File: src/rtl/pc_pkg.sv
// Shared constants for the program-counter generation unit.
// Select codes name which source feeds the next PC value.
package pc_pkg;

  localparam int          XLEN_DEFAULT         = 32;
  localparam logic [31:0] RESET_VECTOR_DEFAULT = 32'h0000_0000;

  // Next-PC source select codes
  localparam logic [2:0] SEL_SEQ     = 3'd0;
  localparam logic [2:0] SEL_HOLD    = 3'd1;
  localparam logic [2:0] SEL_BRANCH  = 3'd2;
  localparam logic [2:0] SEL_PENDING = 3'd3;
  localparam logic [2:0] SEL_TRAP    = 3'd4;

endpackage

File: src/rtl/pc_next_sel.sv
// Combinational next-PC priority selector.
// Priority: trap (PC_TRAP_EN builds only), pending-redirect consume,
// branch, stall hold, sequential. Also flags the first branch seen during
// a stall so the top level can buffer its target.
// Optional feature macro: PC_TRAP_EN.
module pc_next_sel
  import pc_pkg::*;
#(
  parameter int XLEN = XLEN_DEFAULT
) (
  input  logic            stall_i,
  input  logic            branch_taken_i,
  input  logic [XLEN-1:0] branch_addr_i,
  input  logic            pending_i,
  input  logic [XLEN-1:0] pending_tgt_i,
  input  logic [XLEN-1:0] pc_i,
  input  logic [XLEN-1:0] pc_add_i,
`ifdef PC_TRAP_EN
  input  logic            trap_req_i,
  input  logic [XLEN-1:0] trap_vector_i,
`endif
  output logic [2:0]      sel_o,
  output logic [XLEN-1:0] next_pc_o,
  output logic [XLEN-1:0] branch_tgt_o,
  output logic            capture_o
);

  // Branch targets are halfword aligned, trap vectors word aligned
  localparam logic [XLEN-1:0] ALIGN2_MASK = {{(XLEN-1){1'b1}}, 1'b0};
`ifdef PC_TRAP_EN
  localparam logic [XLEN-1:0] ALIGN4_MASK = {{(XLEN-2){1'b1}}, 2'b00};
`endif

  assign branch_tgt_o = branch_addr_i & ALIGN2_MASK;

  // Resolve the highest-priority next-PC source
  always_comb begin
    sel_o     = SEL_SEQ;
    capture_o = 1'b0;
`ifdef PC_TRAP_EN
    if (trap_req_i) begin
      sel_o = SEL_TRAP;
    end else
`endif
    if (pending_i && !stall_i) begin
      sel_o = SEL_PENDING;
    end else if (branch_taken_i && !stall_i) begin
      sel_o = SEL_BRANCH;
    end else if (stall_i) begin
      sel_o = SEL_HOLD;
      // Only the first branch of a stall is buffered; the frozen EX stage
      // keeps re-presenting it, so later ones are ignored while pending.
      if (branch_taken_i && !pending_i) begin
        capture_o = 1'b1;
      end else begin
        capture_o = 1'b0;
      end
    end else begin
      sel_o = SEL_SEQ;
    end
  end

  // Map the chosen source to the next PC value
  always_comb begin
    next_pc_o = pc_add_i;
    case (sel_o)
      SEL_SEQ:     next_pc_o = pc_add_i;
      SEL_HOLD:    next_pc_o = pc_i;
      SEL_BRANCH:  next_pc_o = branch_tgt_o;
      SEL_PENDING: next_pc_o = pending_tgt_i;
`ifdef PC_TRAP_EN
      SEL_TRAP:    next_pc_o = trap_vector_i & ALIGN4_MASK;
`endif
      default:     next_pc_o = pc_i;
    endcase
  end

endmodule

File: src/rtl/pc_next_unit.sv
// Program-counter generation unit for the fetch stage.
// Owns the PC, the buffered-redirect register and the Flush pulse.
// A branch resolved during a stall is latched and applied once the stall
// releases, so no redirect is lost to a stall/branch collision.
// Optional feature macro: PC_TRAP_EN (trap request/vector redirect).
module pc_next_unit
  import pc_pkg::*;
#(
  parameter int              XLEN         = XLEN_DEFAULT,
  parameter int              INSTR_BYTES  = 4,
  parameter logic [XLEN-1:0] RESET_VECTOR = XLEN'(RESET_VECTOR_DEFAULT)
) (
  input  logic            Clk,
  input  logic            Rst,
  input  logic            Do_Stall,
  input  logic            Is_Branch_Taken,
  input  logic [XLEN-1:0] Branch_Address,
`ifdef PC_TRAP_EN
  input  logic            Trap_Req,
  input  logic [XLEN-1:0] Trap_Vector,
`endif
  output logic [XLEN-1:0] Pc_Out,
  output logic [XLEN-1:0] Pc_Add_Out,
  output logic            Flush,
  output logic            Redirect_Pending
);

  logic [XLEN-1:0] pc_q;
  logic [XLEN-1:0] pending_tgt_q;
  logic [XLEN-1:0] pending_tgt_d;
  logic            pending_q;
  logic            pending_d;
  logic            flush_q;
  logic            flush_d;

  logic [2:0]      sel_s;
  logic [XLEN-1:0] next_pc_s;
  logic [XLEN-1:0] branch_tgt_s;
  logic            capture_s;
  logic [XLEN-1:0] pc_add_s;

  // Sequential increment wraps naturally modulo 2^XLEN
  assign pc_add_s = pc_q + XLEN'(INSTR_BYTES);

  pc_next_sel #(
    .XLEN (XLEN)
  ) u_sel (
    .stall_i        (Do_Stall),
    .branch_taken_i (Is_Branch_Taken),
    .branch_addr_i  (Branch_Address),
    .pending_i      (pending_q),
    .pending_tgt_i  (pending_tgt_q),
    .pc_i           (pc_q),
    .pc_add_i       (pc_add_s),
`ifdef PC_TRAP_EN
    .trap_req_i     (Trap_Req),
    .trap_vector_i  (Trap_Vector),
`endif
    .sel_o          (sel_s),
    .next_pc_o      (next_pc_s),
    .branch_tgt_o   (branch_tgt_s),
    .capture_o      (capture_s)
  );

  // Next state of the pending-redirect buffer and the flush pulse
  always_comb begin
    pending_d     = pending_q;
    pending_tgt_d = pending_tgt_q;
    flush_d       = 1'b0;
    case (sel_s)
      SEL_TRAP,
      SEL_PENDING: begin
        pending_d = 1'b0;
        flush_d   = 1'b1;
      end
      SEL_BRANCH: begin
        flush_d = 1'b1;
      end
      SEL_HOLD: begin
        if (capture_s) begin
          pending_d     = 1'b1;
          pending_tgt_d = branch_tgt_s;
        end else begin
          pending_d     = pending_q;
          pending_tgt_d = pending_tgt_q;
        end
      end
      SEL_SEQ: begin
        flush_d = 1'b0;
      end
      default: begin
        flush_d = 1'b0;
      end
    endcase
  end

  // PC, pending buffer and flush registers; reset discards any pending redirect
  always_ff @(posedge Clk) begin
    if (Rst) begin
      pc_q          <= RESET_VECTOR;
      pending_q     <= 1'b0;
      pending_tgt_q <= '0;
      flush_q       <= 1'b0;
    end else begin
      pc_q          <= next_pc_s;
      pending_q     <= pending_d;
      pending_tgt_q <= pending_tgt_d;
      flush_q       <= flush_d;
    end
  end

  assign Pc_Out           = pc_q;
  assign Pc_Add_Out       = pc_add_s;
  assign Flush            = flush_q;
  assign Redirect_Pending = pending_q;

endmodule

File: config.mk
export PLATFORM = asap7
export DESIGN_NAME = pc_next_unit
export DESIGN_NICKNAME = d
export VERILOG_FILES = /design/src/rtl/pc_pkg.sv /design/src/rtl/pc_next_sel.sv /design/src/rtl/pc_next_unit.sv
export SDC_FILE = /design/constraint.sdc
export NUM_CORES = 1
export LEC_CHECK = 0
export ABC_AREA = 1
export BUFFER_PORTS_ARGS = -buffer_cell BUFx2_ASAP7_75t_R
export CORE_AREA = 1 1 13.4 13.6
export CORNER = BC
export CTS_CLUSTER_SIZE = 16
export DETAILED_ROUTE_END_ITERATION = 7
export DIE_AREA = 0 0 14.4 14.6
export PLACE_DENSITY = 0.77
export SLEW_MARGIN = 20
export SYNTH_ARGS = -nofsm -noshare
export SYNTH_HDL_FRONTEND = slang
export SYNTH_HIERARCHICAL = 1
export SYNTH_MINIMUM_KEEP_SIZE = 0
export SYNTH_SLANG_ARGS = --single-unit
File: constraint.sdc
# times in ps, capacitances in fF
create_clock -name Clk -period 280 [get_ports Clk]
set_input_delay 14 -clock Clk [delete_from_list [all_inputs] [get_ports Clk]]
set_output_delay 14 -clock Clk [all_outputs]
set_load 0.5 [all_outputs]
; Word level (Yosys, flattened, before mapping)
; Cells that the tools add are included.
[word_totals]
elab_cells = 33
out_inout_bits = 66
ff_bits = 65
input_bits = 36
[classes]
n_eq_ne = 5
n_addsub = 1
reduce_logical = 12
muxes = 11
[op_table]
columns = op, n
row1 = $pmux 32 s3, 1
row2 = $add 32x3->32 const B, 1
row3 = $mux 1, 7
row4 = $eq 3x2->1 const B, 2
row5 = $mux 3, 2
row6 = $reduce_and 2->1, 2
row7 = $eq 3x1->1 const B, 1
row8 = $eq 3x3->1 const B, 1
row9 = $logic_and 1x1->1, 3
row10 = $logic_not 3->1, 1
row11 = $reduce_bool 3->1, 1
row12 = $reduce_or 3->1, 1
row13 = $logic_not 1->1, 2
row14 = $ne 2x2->1 const B, 1
row15 = $pmux 1 s2, 1
row16 = $reduce_bool 2->1, 1
row17 = $reduce_or 2->1, 1

; Logic depth before layout (Yosys ltp)
; Gate-level depths: netlist of run 1.
[logic_depth]
ltp_word = 8
depth_mapped = 13
mapped_depth_nobuf = 9

; Modules after synthesis
; Netlist of run 1, hierarchy kept.
[by_module_without_submodules]
columns = mod, seq_area_each_um2, instances, area_per_inst_um2, cells_each
row1 = pc_next_unit, 19.246, 1, 47.720, 383
row2 = pc_next_sel, 0.000, 1, 27.731, 282

; Worst setup path before layout of run 1
; OpenSTA, ideal clock, no wires.
[synth_timing]
path_type = reg2reg
from = register pending_q, in the netlist Redirect_Pending
to = register pending_tgt_q[24]
setup_ps = 15.2
slack_ps = 58.8
stages_incl_launch_ff = 13
path_buffers = 4
required_time_ps = 264.8
synth_period_minus_slack_ps = 221.2
arrival_ps = 206.1
cell_sequence = DFFHQNx1 > INVx1 > BUFx6f > INVx5 > NAND2x2 > BUFx12f > NOR2x1 > INVx1 > NOR2x1 > NAND2x1 > BUFx6f > BUFx2 > OA211x2
[synth_between]
elab_chain_len = 7
elab_cells_between_ends = 10
cone_classes = eq/ne: 1 / mux: 5 / reduce/logical: 4
[synth_lines]
columns = item, line_no
row1 = "start, declared", pc_next_unit.sv:31  ; logic pending_q;
row2 = "start signal, assigned", pc_next_unit.sv:106  ; pending_q <= pending_d;
row3 = $logic_not 1->1, pc_next_sel.sv:53  ; if (branch_taken_i && !pending_i) begin
row4 = $logic_and 1x1->1, pc_next_sel.sv:53
row5 = $mux 1, pc_next_sel.sv:53
row6 = $mux 1, pc_next_sel.sv:49  ; end else if (stall_i) begin
row7 = $mux 1, pc_next_sel.sv:47  ; end else if (branch_taken_i && !stall_i) begin
row8 = $mux 1 (*), pc_next_sel.sv:45  ; if (pending_i && !stall_i) begin
row9 = via capture_s, pc_next_unit.sv:39  ; logic capture_s;
row10 = $reduce_and 2->1 (no line) (*), -
row11 = "end signal, assigned", pc_next_unit.sv:107  ; pending_tgt_q <= pending_tgt_d;
row12 = "end, declared", pc_next_unit.sv:29  ; logic [XLEN-1:0] pending_tgt_q;
; Mark *: on every way through the listed nets, which the timed path passes. The rest lies on a longest branch.
; A chain may end at the register's enable or synchronous reset.

; Worst setup path after layout of run 1
[layout_timing]
from = register pc_q[2], in the netlist Pc_Out[2]
to = output Pc_Add_Out[29]
[layout_between]
elab_chain_len = 1
[layout_lines]
columns = item, line_no
row1 = "start, declared", pc_next_unit.sv:28  ; logic [XLEN-1:0] pc_q;
row2 = "start signal, assigned", pc_next_unit.sv:105  ; pc_q <= next_pc_s;
row3 = $add 32x3->32, pc_next_unit.sv:43  ; assign pc_add_s = pc_q + XLEN'(INSTR_BYTES);
row4 = "end, declared", pc_next_unit.sv:23  ; output logic [XLEN-1:0] Pc_Add_Out,
; No other way between the ends.

==> results.sh, run 1 <==
export IMPL_detailed_place_hpwl_um=1090
export IMPL_synth_largest_area_cell="DFFHQNx1_ASAP7_75t_R"
export IMPL_min_period_over_period=0.913
export IMPL_avgSynthCellArea_um2=0.113
export IMPL_layout_drive_gt1_share=0.423
export IMPL_critPathBufInv=1
export IMPL_synth_area_leaders="DFFHQNx1_ASAP7_75t_R (26%), AOI21x1_ASAP7_75t_R (11%), NOR2x1_ASAP7_75t_R (9.4%)"
export IMPL_placementRows=46
export IMPL_drt_m2_wl_um=592
export IMPL_max_clock_freq_mhz=3910
export IMPL_antenna_violating_nets_post_route=0
export IMPL_p_leak_nw=49.5
export IMPL_outcome="finished clean"
export IMPL_ys_async_sr_fraction=0
export IMPL_worst_ep_arrival_time_ps=242
export IMPL_layout_area_overhead_vs_synth_pct=14.4
export IMPL_final_hold_viol_count=0
export IMPL_floorplan_core_area_um2=154
export IMPL_finalCriticalPeriod_ps=256
export IMPL_hold_depth=5
export IMPL_dr_wl_m3_um=734
export IMPL_hold_class="in2reg"
export IMPL_setup_viol_count_final=0
export IMPL_irDropWorstVdd_mv=2.89
export IMPL_fill_cells=798
export IMPL_slowest_delay_ps=56
export IMPL_setup_repair_after_global_routing_missed_its_margin="no"
export IMPL_worst_path_max_delay_cell="DFFHQNx1_ASAP7_75t_R"
export IMPL_cp_end_kind="output port"
export IMPL_post_cts_repair_timing_setup_buffer_count=0
export IMPL_r2r_setup_slack_ps=57
export IMPL_final_setup_tns_ps=0
export IMPL_final_seq_area_um2=19.2
export IMPL_drt_first_iter_violations=116
export IMPL_hold_ws_ps=6.71
export IMPL_drt_pass1_iterations=3
export IMPL_io_buffers=100
export IMPL_first_pass_grt_wire_length_um=2420
export IMPL_critical_path_cell_chain="NOR2x2 -> NAND2x2 -> NOR2x2 -> NAND2x2 -> NOR2x1 -> XOR2x2 -> BUFx2"
export IMPL_multiInputGateArea_um2=43.2
export IMPL_start_kind="flip-flop"
export IMPL_clock_transition_time_at_the_flip_flop_clock_pins_of_the_worst_setup_and_hold_paths_ps=17
export IMPL_cpLargestDelayFamily="simple AND/OR/NAND/NOR gates"
export IMPL_synthFlopType="DFFHQNx1_ASAP7_75t_R"
export IMPL_worstRegToRegCells=9
export IMPL_post_synth_inst_count=665
export IMPL_cell_with_the_most_instances_after_synthesis="INVx1_ASAP7_75t_R"
export IMPL_detail_route_drc_violations=0
export IMPL_die_height_um=14.6
export IMPL_postSynthRegisterBits=66
export IMPL_synth_yosys_warnings=33
export IMPL_synth_distinct_cells=26
export IMPL_n_antenna_cell=0
export IMPL_groute_usage_overall=0.0894
export IMPL_worst_slew_pin_tran_ps=161
export IMPL_cts_max_level=3
export IMPL_route_m4_wl_um=111
export IMPL_initial_core_utilization=0.491
export IMPL_clkLatencyLatePin_ps=47
export IMPL_vias=5438
export IMPL_design_portCount=102
export IMPL_maxCapViolCount=0
export IMPL_slew_viol_final=0
export IMPL_power_density_nw_per_um2=10600
export IMPL_timing_hold_worst_endpoint="Redirect_Pending$_SDFFE_PP0P_"
export IMPL_gpl_final_weighted_congestion=0.557
export IMPL_finalWorstSetupSlack_ps=24.3
export IMPL_syn_area_um2=75.5
export IMPL_cp_max_fo=5
export IMPL_grt_remaining_overflow=0
export IMPL_routed_wire_length_per_instance_um=1.70
export IMPL_clock_sinks=66
export IMPL_clock_skew_final_ps=3.15
export IMPL_min_from="Rst"
export IMPL_route_detailed_vias_per_inst=6.21
export IMPL_timing_rr_start="Pc_Out[2]$_SDFF_PP0_"
export IMPL_netlist_top_cells_count="INVx1_ASAP7_75t_R (107), NOR2x1_ASAP7_75t_R (81), AOI21x1_ASAP7_75t_R (68), DFFHQNx1_ASAP7_75t_R (66), NAND2x1_ASAP7_75t_R (57)"
export IMPL_holdBufCountCts=65
export IMPL_floorplan_die_width_um=14.4
export IMPL_postRouteWirelength_um=1490
export IMPL_clock_tree_buffer_depth=2
export IMPL_die_area_um2=210
export IMPL_cts_tree="built"
export IMPL_cts_made_buffers=9
export IMPL_cts_repair_resized=0
export IMPL_grt_pass1_vias=5289
export IMPL_synth_yosys_seq_area_share=0.255
export IMPL_grt_start_max_net_pins=66
export IMPL_pre_cts_slack_ps=55.1
export IMPL_finish_net_count=816
export IMPL_cts_root_buf="BUFx4_ASAP7_75t_R"
export IMPL_timing_slew_headroom=0.496
export IMPL_criticalPathCategory="reg2out"
export IMPL_critPathRequiredTime_ps=266
export IMPL_synthDominantCellAreaShare=0.255
export IMPL_rr_endpoint="Pc_Out[29]$_SDFF_PP0_"
[sequential cells by signal (all words and copies together), names as in the netlist]
name / count
pending_tgt_q: 32
Redirect_Pending: 1
Pc_Out: 32
Flush: 1
[routing by layer]
layer / share of wire / GRT usage / vias up
M4: 0.074 / 0.0260 / 72
M1: - / - / 2223
M6: 0 / 0 / 0
M5: 0.037 / 0.0304 / 0
M7: 0 / 0 / -
M2: 0.40 / 0.195 / 2906
M3: 0.49 / 0.182 / 237
[cell families after synthesis]
logic type,synth area share
DFF,0.255
buffers and inverters,0.173
other,0.000580
xor gates and xnor gates,0.0510
and+or+nand+nor,0.312
AOI/OAI and AO/OA,0.208
[worst max path at each step]
stage	startpoint	endpoint	slack (ps)	cells after the start
3_5_place_dp	Pc_Out[2]$_SDFF_PP0_	Pc_Out[29]$_SDFF_PP0_	55	9
5_1_grt	Pc_Out[2]$_SDFF_PP0_	Pc_Add_Out[29]	15	7
2_1_floorplan	Redirect_Pending$_SDFFE_PP0P_	pending_tgt_q[24]$_SDFFE_PP0P_	59	12
3_3_place_gp	Pc_Out[2]$_SDFF_PP0_	Pc_Out[19]$_SDFF_PP0_	58	9
6_report	Pc_Out[2]$_SDFF_PP0_	Pc_Add_Out[29]	24	7
4_1_cts	Pc_Out[2]$_SDFF_PP0_	Pc_Add_Out[29]	23	7
[through the flow]
step | std cells | total power, W | cell area, µm² | utilization
finish | 876 | 0.000917 | 86.3 | 0.562
global route | 876 | 0.000945 | 86.3 | 0.562
CTS | 876 | 0.000921 | 86.3 | 0.562
detailed placement | 796 | 0.000635 | 79.9 | 0.520
global placement | 796 | 0.000633 | 79.9 | 0.520
floorplan | 666 | 0.000598 | 75.5 | -
[where the power goes]
part,switching (W),total [W],internal [W]
clock,0.000130,0.000274,0.000144
combinational,0.000132,0.000246,0.000115
sequential,0.0000199,0.000397,0.000377
total,0.000281,0.000917,0.000636
[placed cells by master, fill, tap and decap left out, types with 2 or more instances in the layout]
cell type | Yosys | routed
INVx2_ASAP7_75t_R | 30 | 30
INVx5_ASAP7_75t_R | 2 | 2
TIELOx1_ASAP7_75t_R | 1 | 2
NOR2x1_ASAP7_75t_R | 81 | 81
OA21x2_ASAP7_75t_R | 2 | 2
NAND3x1_ASAP7_75t_R | 35 | 35
BUFx2_ASAP7_75t_R | 49 | 167
DFFHQNx1_ASAP7_75t_R | 66 | 66
AND2x2_ASAP7_75t_R | 38 | 38
XOR2x2_ASAP7_75t_R | 24 | 24
AND3x1_ASAP7_75t_R | 2 | 2
BUFx3_ASAP7_75t_R | 9 | 7
NAND2x1_ASAP7_75t_R | 57 | 56
OA211x2_ASAP7_75t_R | 32 | 32
NAND2x2_ASAP7_75t_R | 7 | 8
NOR2x2_ASAP7_75t_R | 8 | 8
AOI21x1_ASAP7_75t_R | 68 | 68
BUFx4_ASAP7_75t_R | 0 | 9
INVx1_ASAP7_75t_R | 107 | 107
OAI21x1_ASAP7_75t_R | 31 | 31
BUFx12_ASAP7_75t_R | 0 | 2
[worst reg2reg max path, stage delays in order (launching register included)]
cell and delay (ps):
DFFHQNx1_ASAP7_75t_R 56, NOR2x2_ASAP7_75t_R 23, NAND2x2_ASAP7_75t_R 21, NOR2x2_ASAP7_75t_R 19, NAND2x2_ASAP7_75t_R 20, NOR2x1_ASAP7_75t_R 14
XOR2x2_ASAP7_75t_R 28, NAND3x1_ASAP7_75t_R 9, AOI21x1_ASAP7_75t_R 10, AND2x2_ASAP7_75t_R 16
[layout make-up]
| cell class | instances | area share |
|---|---|---|
| timing repair buffer | 173 | 0.148 |
| multi-input combinational | 389 | 0.500 |
| clock buffer | 14 | 0.0191 |
| inverter | 139 | 0.0768 |
| sequential | 66 | 0.223 |
| clock inverter | 1 | 0.000844 |
| tap | 92 | 0.0311 |
| tie | 2 | 0.00101 |
No activity file was read; power rests on OpenSTA's default activity.
==> inputs of run 2 (changes only) <==
- clock period: 280 -> 260 ps (I/O delays scaled with it)
==> run 2 against run 1 <==
  * First-iteration DRC count is 6.9% higher
  * Count of clock-buffer cells in the layout is 1 lower
  * Core utilization hardly changed
  * Worst setup slack worse by 11 ps
  * Via count is 0.83% higher
==> results.sh, run 2 (synthesis results as in run 1) <==
export IMPL_cp_end_kind="output port"
export IMPL_die_area_um2=210
export IMPL_clkLatencyLatePin_ps=47
export IMPL_cts_root_buf="BUFx4_ASAP7_75t_R"
export IMPL_initial_core_utilization=0.491
export IMPL_cts_max_level=3
export IMPL_finalWorstSetupSlack_ps=13.2
export IMPL_n_antenna_cell=0
export IMPL_detail_route_drc_violations=0
export IMPL_io_buffers=100
export IMPL_first_pass_grt_wire_length_um=2520
export IMPL_placementRows=46
export IMPL_clock_skew_final_ps=2.83
export IMPL_clock_sinks=66
export IMPL_setup_viol_count_final=0
export IMPL_maxCapViolCount=0
export IMPL_layout_area_overhead_vs_synth_pct=14.5
export IMPL_r2r_setup_slack_ps=45
export IMPL_floorplan_core_area_um2=154
export IMPL_fin_util=0.563
export IMPL_grt_remaining_overflow=0
export IMPL_die_height_um=14.6
export IMPL_postRouteWirelength_um=1530
export IMPL_route_detailed_vias_per_inst=6.25
export IMPL_setup_repair_after_global_routing_missed_its_margin="no"
export IMPL_cp_max_fo=5
export IMPL_mostFrequentLayoutCell="BUFx2_ASAP7_75t_R"
export IMPL_grt_busiest_layer="M2"
export IMPL_drt_pass1_iterations=4
export IMPL_routed_wire_length_per_instance_um=1.74
export IMPL_antenna_violating_nets_post_route=0
export IMPL_grt_pass1_vias=5462
export IMPL_detailed_place_hpwl_um=1120
export IMPL_finalCriticalPeriod_ps=247
export IMPL_pre_cts_slack_ps=36.8
export IMPL_worst_slew_pin_tran_ps=112
export IMPL_timing_slew_headroom=0.649
export IMPL_slew_viol_final=0
export IMPL_irDropWorstVdd_mv=2.80
export IMPL_max_clock_freq_mhz=4050
export IMPL_drt_first_iter_violations=124
export IMPL_p_leak_nw=49.7
export IMPL_criticalPathCategory="reg2out"
export IMPL_hold_class="in2reg"
export IMPL_grtUsagem4=0.0241
export IMPL_vias=5483
export IMPL_placed_cell_area_um2=80.2
export IMPL_worst_ep_arrival_time_ps=234
export IMPL_floorplan_die_width_um=14.4
export IMPL_commonest_cells_after_routing_fill_and_taps_aside="BUFx2_ASAP7_75t_R (167), INVx1_ASAP7_75t_R (107), NOR2x1_ASAP7_75t_R (81)"
export IMPL_design_portCount=102
export IMPL_final_hold_viol_count=0
export IMPL_groute_layer_m3_usage=0.193
export IMPL_critPathRequiredTime_ps=247
export IMPL_final_setup_tns_ps=0
export IMPL_power_density_nw_per_um2=11000
export IMPL_finish_net_count=817
export IMPL_globalRoutem2Util=0.196
export IMPL_totalPowerFinal_w=0.000950
export IMPL_outcome="finished clean"
export IMPL_min_period_over_period=0.949
export IMPL_clock_tree_buffer_depth=2
export IMPL_layout_drive_gt1_share=0.425
export IMPL_fin_area_um2=86.4
export IMPL_groute_usage_overall=0.0918
export IMPL_clock_transition_time_at_the_flip_flop_clock_pins_of_the_worst_setup_and_hold_paths_ps=17
export IMPL_start_kind="flip-flop"
export IMPL_cts_tree="built"
export IMPL_grt_start_max_net_pins=41
export IMPL_gpl_final_weighted_congestion=0.567
export IMPL_cts_made_buffers=9
-- run 2: where the power goes --
part / total [W] / switching [W] / internal, W
Combinational: 0.000265 / 0.000142 / 0.000123
Clock: 0.000256 / 0.000142 / 0.000115
Sequential: 0.000428 / 0.0000215 / 0.000407
Total: 0.000950 / 0.000306 / 0.000644
-- run 2: repair_timing --
item / 4_1_cts / 5_1_grt
gates resized for setup: 0 / 1
hold endpoints to repair: 32 / 0
setup buffers: 0 / 0
setup endpoints to repair: 0 / 6
hold buffers: 65 / 0
-- run 2: area by class of cell --
class	count	area (µm²)
tap	92	2.68
multi-input combinational	389	43.2
clock inverter	2	0.146
clock buffer	13	1.30
tie	2	0.0875
inverter	139	6.63
timing repair buffer	174	13.1
fill	813	67.2
sequential	66	19.3
-- run 2: critical path, cell delays in order, from the launching register on --
cell                  delay (ps)
DFFHQNx2_ASAP7_75t_R          53
NOR2x2_ASAP7_75t_R            20
NAND2x2_ASAP7_75t_R           19
NOR2x2_ASAP7_75t_R            16
NAND2x1_ASAP7_75t_R           18
NOR2x1_ASAP7_75t_R            15
XOR2x2_ASAP7_75t_R            29
BUFx2_ASAP7_75t_R             15
-- run 2: metal layers --
layer | part of all wire | wire length [µm]
M4 | 0.075 | 115
M7 | 0 | 0
M2 | 0.39 | 596
M5 | 0.036 | 55
M6 | 0 | 0
M3 | 0.50 | 762
-- run 2: worst paths after layout --
kind                                 start                             to  cells past startpoint
max                   Pc_Out[2]$_SDFF_PP0_                 Pc_Add_Out[31]                      7
min                                    Rst  Redirect_Pending$_SDFFE_PP0P_                      5
min reg2reg  pending_tgt_q[2]$_SDFFE_PP0P_  pending_tgt_q[2]$_SDFFE_PP0P_                      2
max reg2reg           Pc_Out[2]$_SDFF_PP0_          Pc_Out[19]$_SDFF_PP0_                      9
-- run 2: metrics by stage --
stage,std cells,hold WS (ps)
global route,877,3.10
floorplan,666,7.73
detailed placement,797,21.4
CTS,877,3.14
global placement,797,21.0
finish,877,5.08
==> inputs of run 3 (changes only) <==
==> constraint.sdc (replaced) <==
# times in ps, capacitances in fF
create_clock -name Clk -period 260 [get_ports Clk]
set_input_delay 52 -clock Clk [delete_from_list [all_inputs] [get_ports Clk]]
set_output_delay 52 -clock Clk [all_outputs]
set_load 0.5 [all_outputs]
==> run 3 against run 2 <==
  * The run now ends with negative setup slack unresolved
  * Global-route usage shrank 0.12 points
  * Cell count shrank 2.5%
  * Final area grew 0.13%
  * Critical path depth is the same
  * Largest power group unchanged
==> results.sh, run 3 (synthesis results as in run 1) <==
export IMPL_grt_remaining_overflow=0
export IMPL_worst_slew_pin_tran_ps=218
export IMPL_detail_route_drc_violations=0
export IMPL_power_net_switching_w=0.000305
export IMPL_cts_max_level=3
export IMPL_detailed_place_hpwl_um=1110
export IMPL_gpl_final_weighted_congestion=0.573
export IMPL_vias=5388
export IMPL_routed_wire_length_per_instance_um=1.79
export IMPL_irDropWorstVdd_mv=2.92
export IMPL_initial_core_utilization=0.491
export IMPL_finish_net_count=795
export IMPL_grt_start_max_net_pins=63
export IMPL_p_leak_nw=52.5
export IMPL_worst_ep_arrival_time_ps=221
export IMPL_power_frac_seq=0.428
export IMPL_p_sw_frac=0.307
export IMPL_fill_cells=801
export IMPL_layout_drive_gt1_share=0.422
export IMPL_placementRows=46
export IMPL_mostFrequentLayoutCell="INVx1_ASAP7_75t_R"
export IMPL_timing_slew_headroom=0.318
export IMPL_cp_end_kind="output port"
export IMPL_commonest_cells_after_routing_fill_and_taps_aside="INVx1_ASAP7_75t_R (107), BUFx2_ASAP7_75t_R (81), NOR2x1_ASAP7_75t_R (76)"
export IMPL_antenna_violating_nets_post_route=0
export IMPL_setup_repair_after_global_routing_missed_its_margin="yes"
export IMPL_internal_power_contribution_w=0.000689
export IMPL_share_comb_of_total_power=0.273
export IMPL_clock_sinks=66
export IMPL_first_pass_grt_wire_length_um=2460
export IMPL_clock_skew_final_ps=3.25
export IMPL_start_kind="flip-flop"
export IMPL_power_density_nw_per_um2=11500
export IMPL_drt_first_iter_violations=93
export IMPL_max_clock_freq_mhz=3660
export IMPL_critical_path_cell_chain="NOR2x1 -> NAND2x1 -> NOR2x2 -> NAND2x2 -> NOR2x2 -> XOR2x2 -> BUFx3"
export IMPL_finalCriticalPeriod_ps=273
export IMPL_final_hold_viol_count=0
export IMPL_io_buffers=100
export IMPL_maxCapViolCount=0
export IMPL_cts_made_buffers=9
export IMPL_drt_pass1_iterations=4
export IMPL_slowest_delay_ps=48
export IMPL_floorplan_die_width_um=14.4
export IMPL_cts_tree="built"
export IMPL_clock_transition_time_at_the_flip_flop_clock_pins_of_the_worst_setup_and_hold_paths_ps=17
export IMPL_layout_area_overhead_vs_synth_pct=14.7
export IMPL_postRouteWirelength_um=1530
export IMPL_setup_viol_count_final=18
export IMPL_min_period_over_period=1.05
export IMPL_finalWorstSetupSlack_ps=-12.9
export IMPL_groute_usage_overall=0.0907
export IMPL_route_detailed_vias_per_inst=6.30
export IMPL_die_area_um2=210
export IMPL_floorplan_core_area_um2=154
export IMPL_violations="negative setup slack"
export IMPL_clkLatencyLatePin_ps=47
export IMPL_criticalPathCategory="reg2out"
export IMPL_cp_max_fo=7
export IMPL_die_height_um=14.6
export IMPL_grt_pass1_vias=5246
export IMPL_clock_tree_buffer_depth=2
export IMPL_p_clk_frac=0.299
export IMPL_final_setup_tns_ps=-117
export IMPL_worst_path_max_delay_cell="DFFHQNx1_ASAP7_75t_R"
export IMPL_crit_top_cell="NOR2x2_ASAP7_75t_R"
export IMPL_cts_root_buf="BUFx4_ASAP7_75t_R"
export IMPL_n_antenna_cell=0
export IMPL_post_layout_cell_count=855
export IMPL_outcome="finished, violations left"
export IMPL_slew_viol_final=0
export IMPL_place_detailed_instances=799
export IMPL_hold_class="in2reg"
export IMPL_critPathRequiredTime_ps=208
export IMPL_design_portCount=102
run 3: cell types whose count changed in the layout (fill, tap and decap cells not counted), sizes merged:
cell and delta:
BUF -21, INV -1
run 3: per-stage QoR:
step	hold WS, ps	utilization	power (W)	instance area, µm²	worst slack [ps]
after floorplan	44.3	-	0.000644	75.5	34.0
after global placement	45.5	0.523	0.000684	80.3	30.9
after detailed placement	46.1	0.523	0.000687	80.3	29.6
after CTS	7.31	0.550	0.000989	84.5	-14.2
after global routing	5.81	0.563	0.00102	86.5	-21.2
final	9.44	0.563	0.000994	86.5	-12.9
run 3: final timing paths:
check / cells past startpoint / from / end / slack (ps)
setup reg to reg: 10 / Pc_Out[6]$_SDFF_PP0_ / Pc_Out[28]$_SDFF_PP0_ / 43
hold / removal: 2 / Rst / Redirect_Pending$_SDFFE_PP0P_ / 9
setup / recovery: 7 / Pc_Out[6]$_SDFF_PP0_ / Pc_Add_Out[28] / -13
hold reg to reg: 2 / Redirect_Pending$_SDFFE_PP0P_ / Redirect_Pending$_SDFFE_PP0P_ / 47
run 3: final cells by class:
| class | count | area [µm²] | area share |
|---|---|---|---|
| sequential | 66 | 19.3 | 0.223 |
| inverter | 139 | 6.63 | 0.0767 |
| clock inverter | 1 | 0.0729 | 0.000843 |
| clock buffer | 14 | 1.65 | 0.0190 |
| tap | 92 | 2.68 | 0.0310 |
| tie | 2 | 0.0875 | 0.00101 |
| multi-input combinational | 389 | 43.7 | 0.505 |
| timing repair buffer | 152 | 12.4 | 0.143 |
run 3: power by group through the flow:
stage	Combinational [W]	Clock [W]	Sequential, W
floorplan	0.000206	0	0.000438
global placement	0.000244	0	0.000439
detailed placement	0.000247	0	0.000440
CTS	0.000262	0.000300	0.000426
global route	0.000284	0.000313	0.000427
finish	0.000272	0.000297	0.000426
run 3: worst max-delay path: cells and delay by family (launching register included):
kind	cells	cell delay, ps
buffers and inverters	1	13
AND/OR/NAND/NOR	5	84
XOR/XNOR	1	27
flip-flops	1	48
run 3: what timing repair did:
action,4_1_cts,5_1_grt
setup endpoints to repair,21,23
gates resized for setup,26,9
setup buffers,22,19
pin swaps,27,30
hold buffers,0,0
run 3: routing by layer:
layer | part of all wire | up-vias | track usage | wire [µm]
M1 | - | 2181 | - | -
M2 | 0.37 | 2909 | 0.192 | 571
M3 | 0.51 | 223 | 0.186 | 774
M4 | 0.077 | 75 | 0.0286 | 118
M5 | 0.041 | 0 | 0.0338 | 63
M6 | 0 | 0 | 0 | 0
M7 | 0 | - | 0 | 0
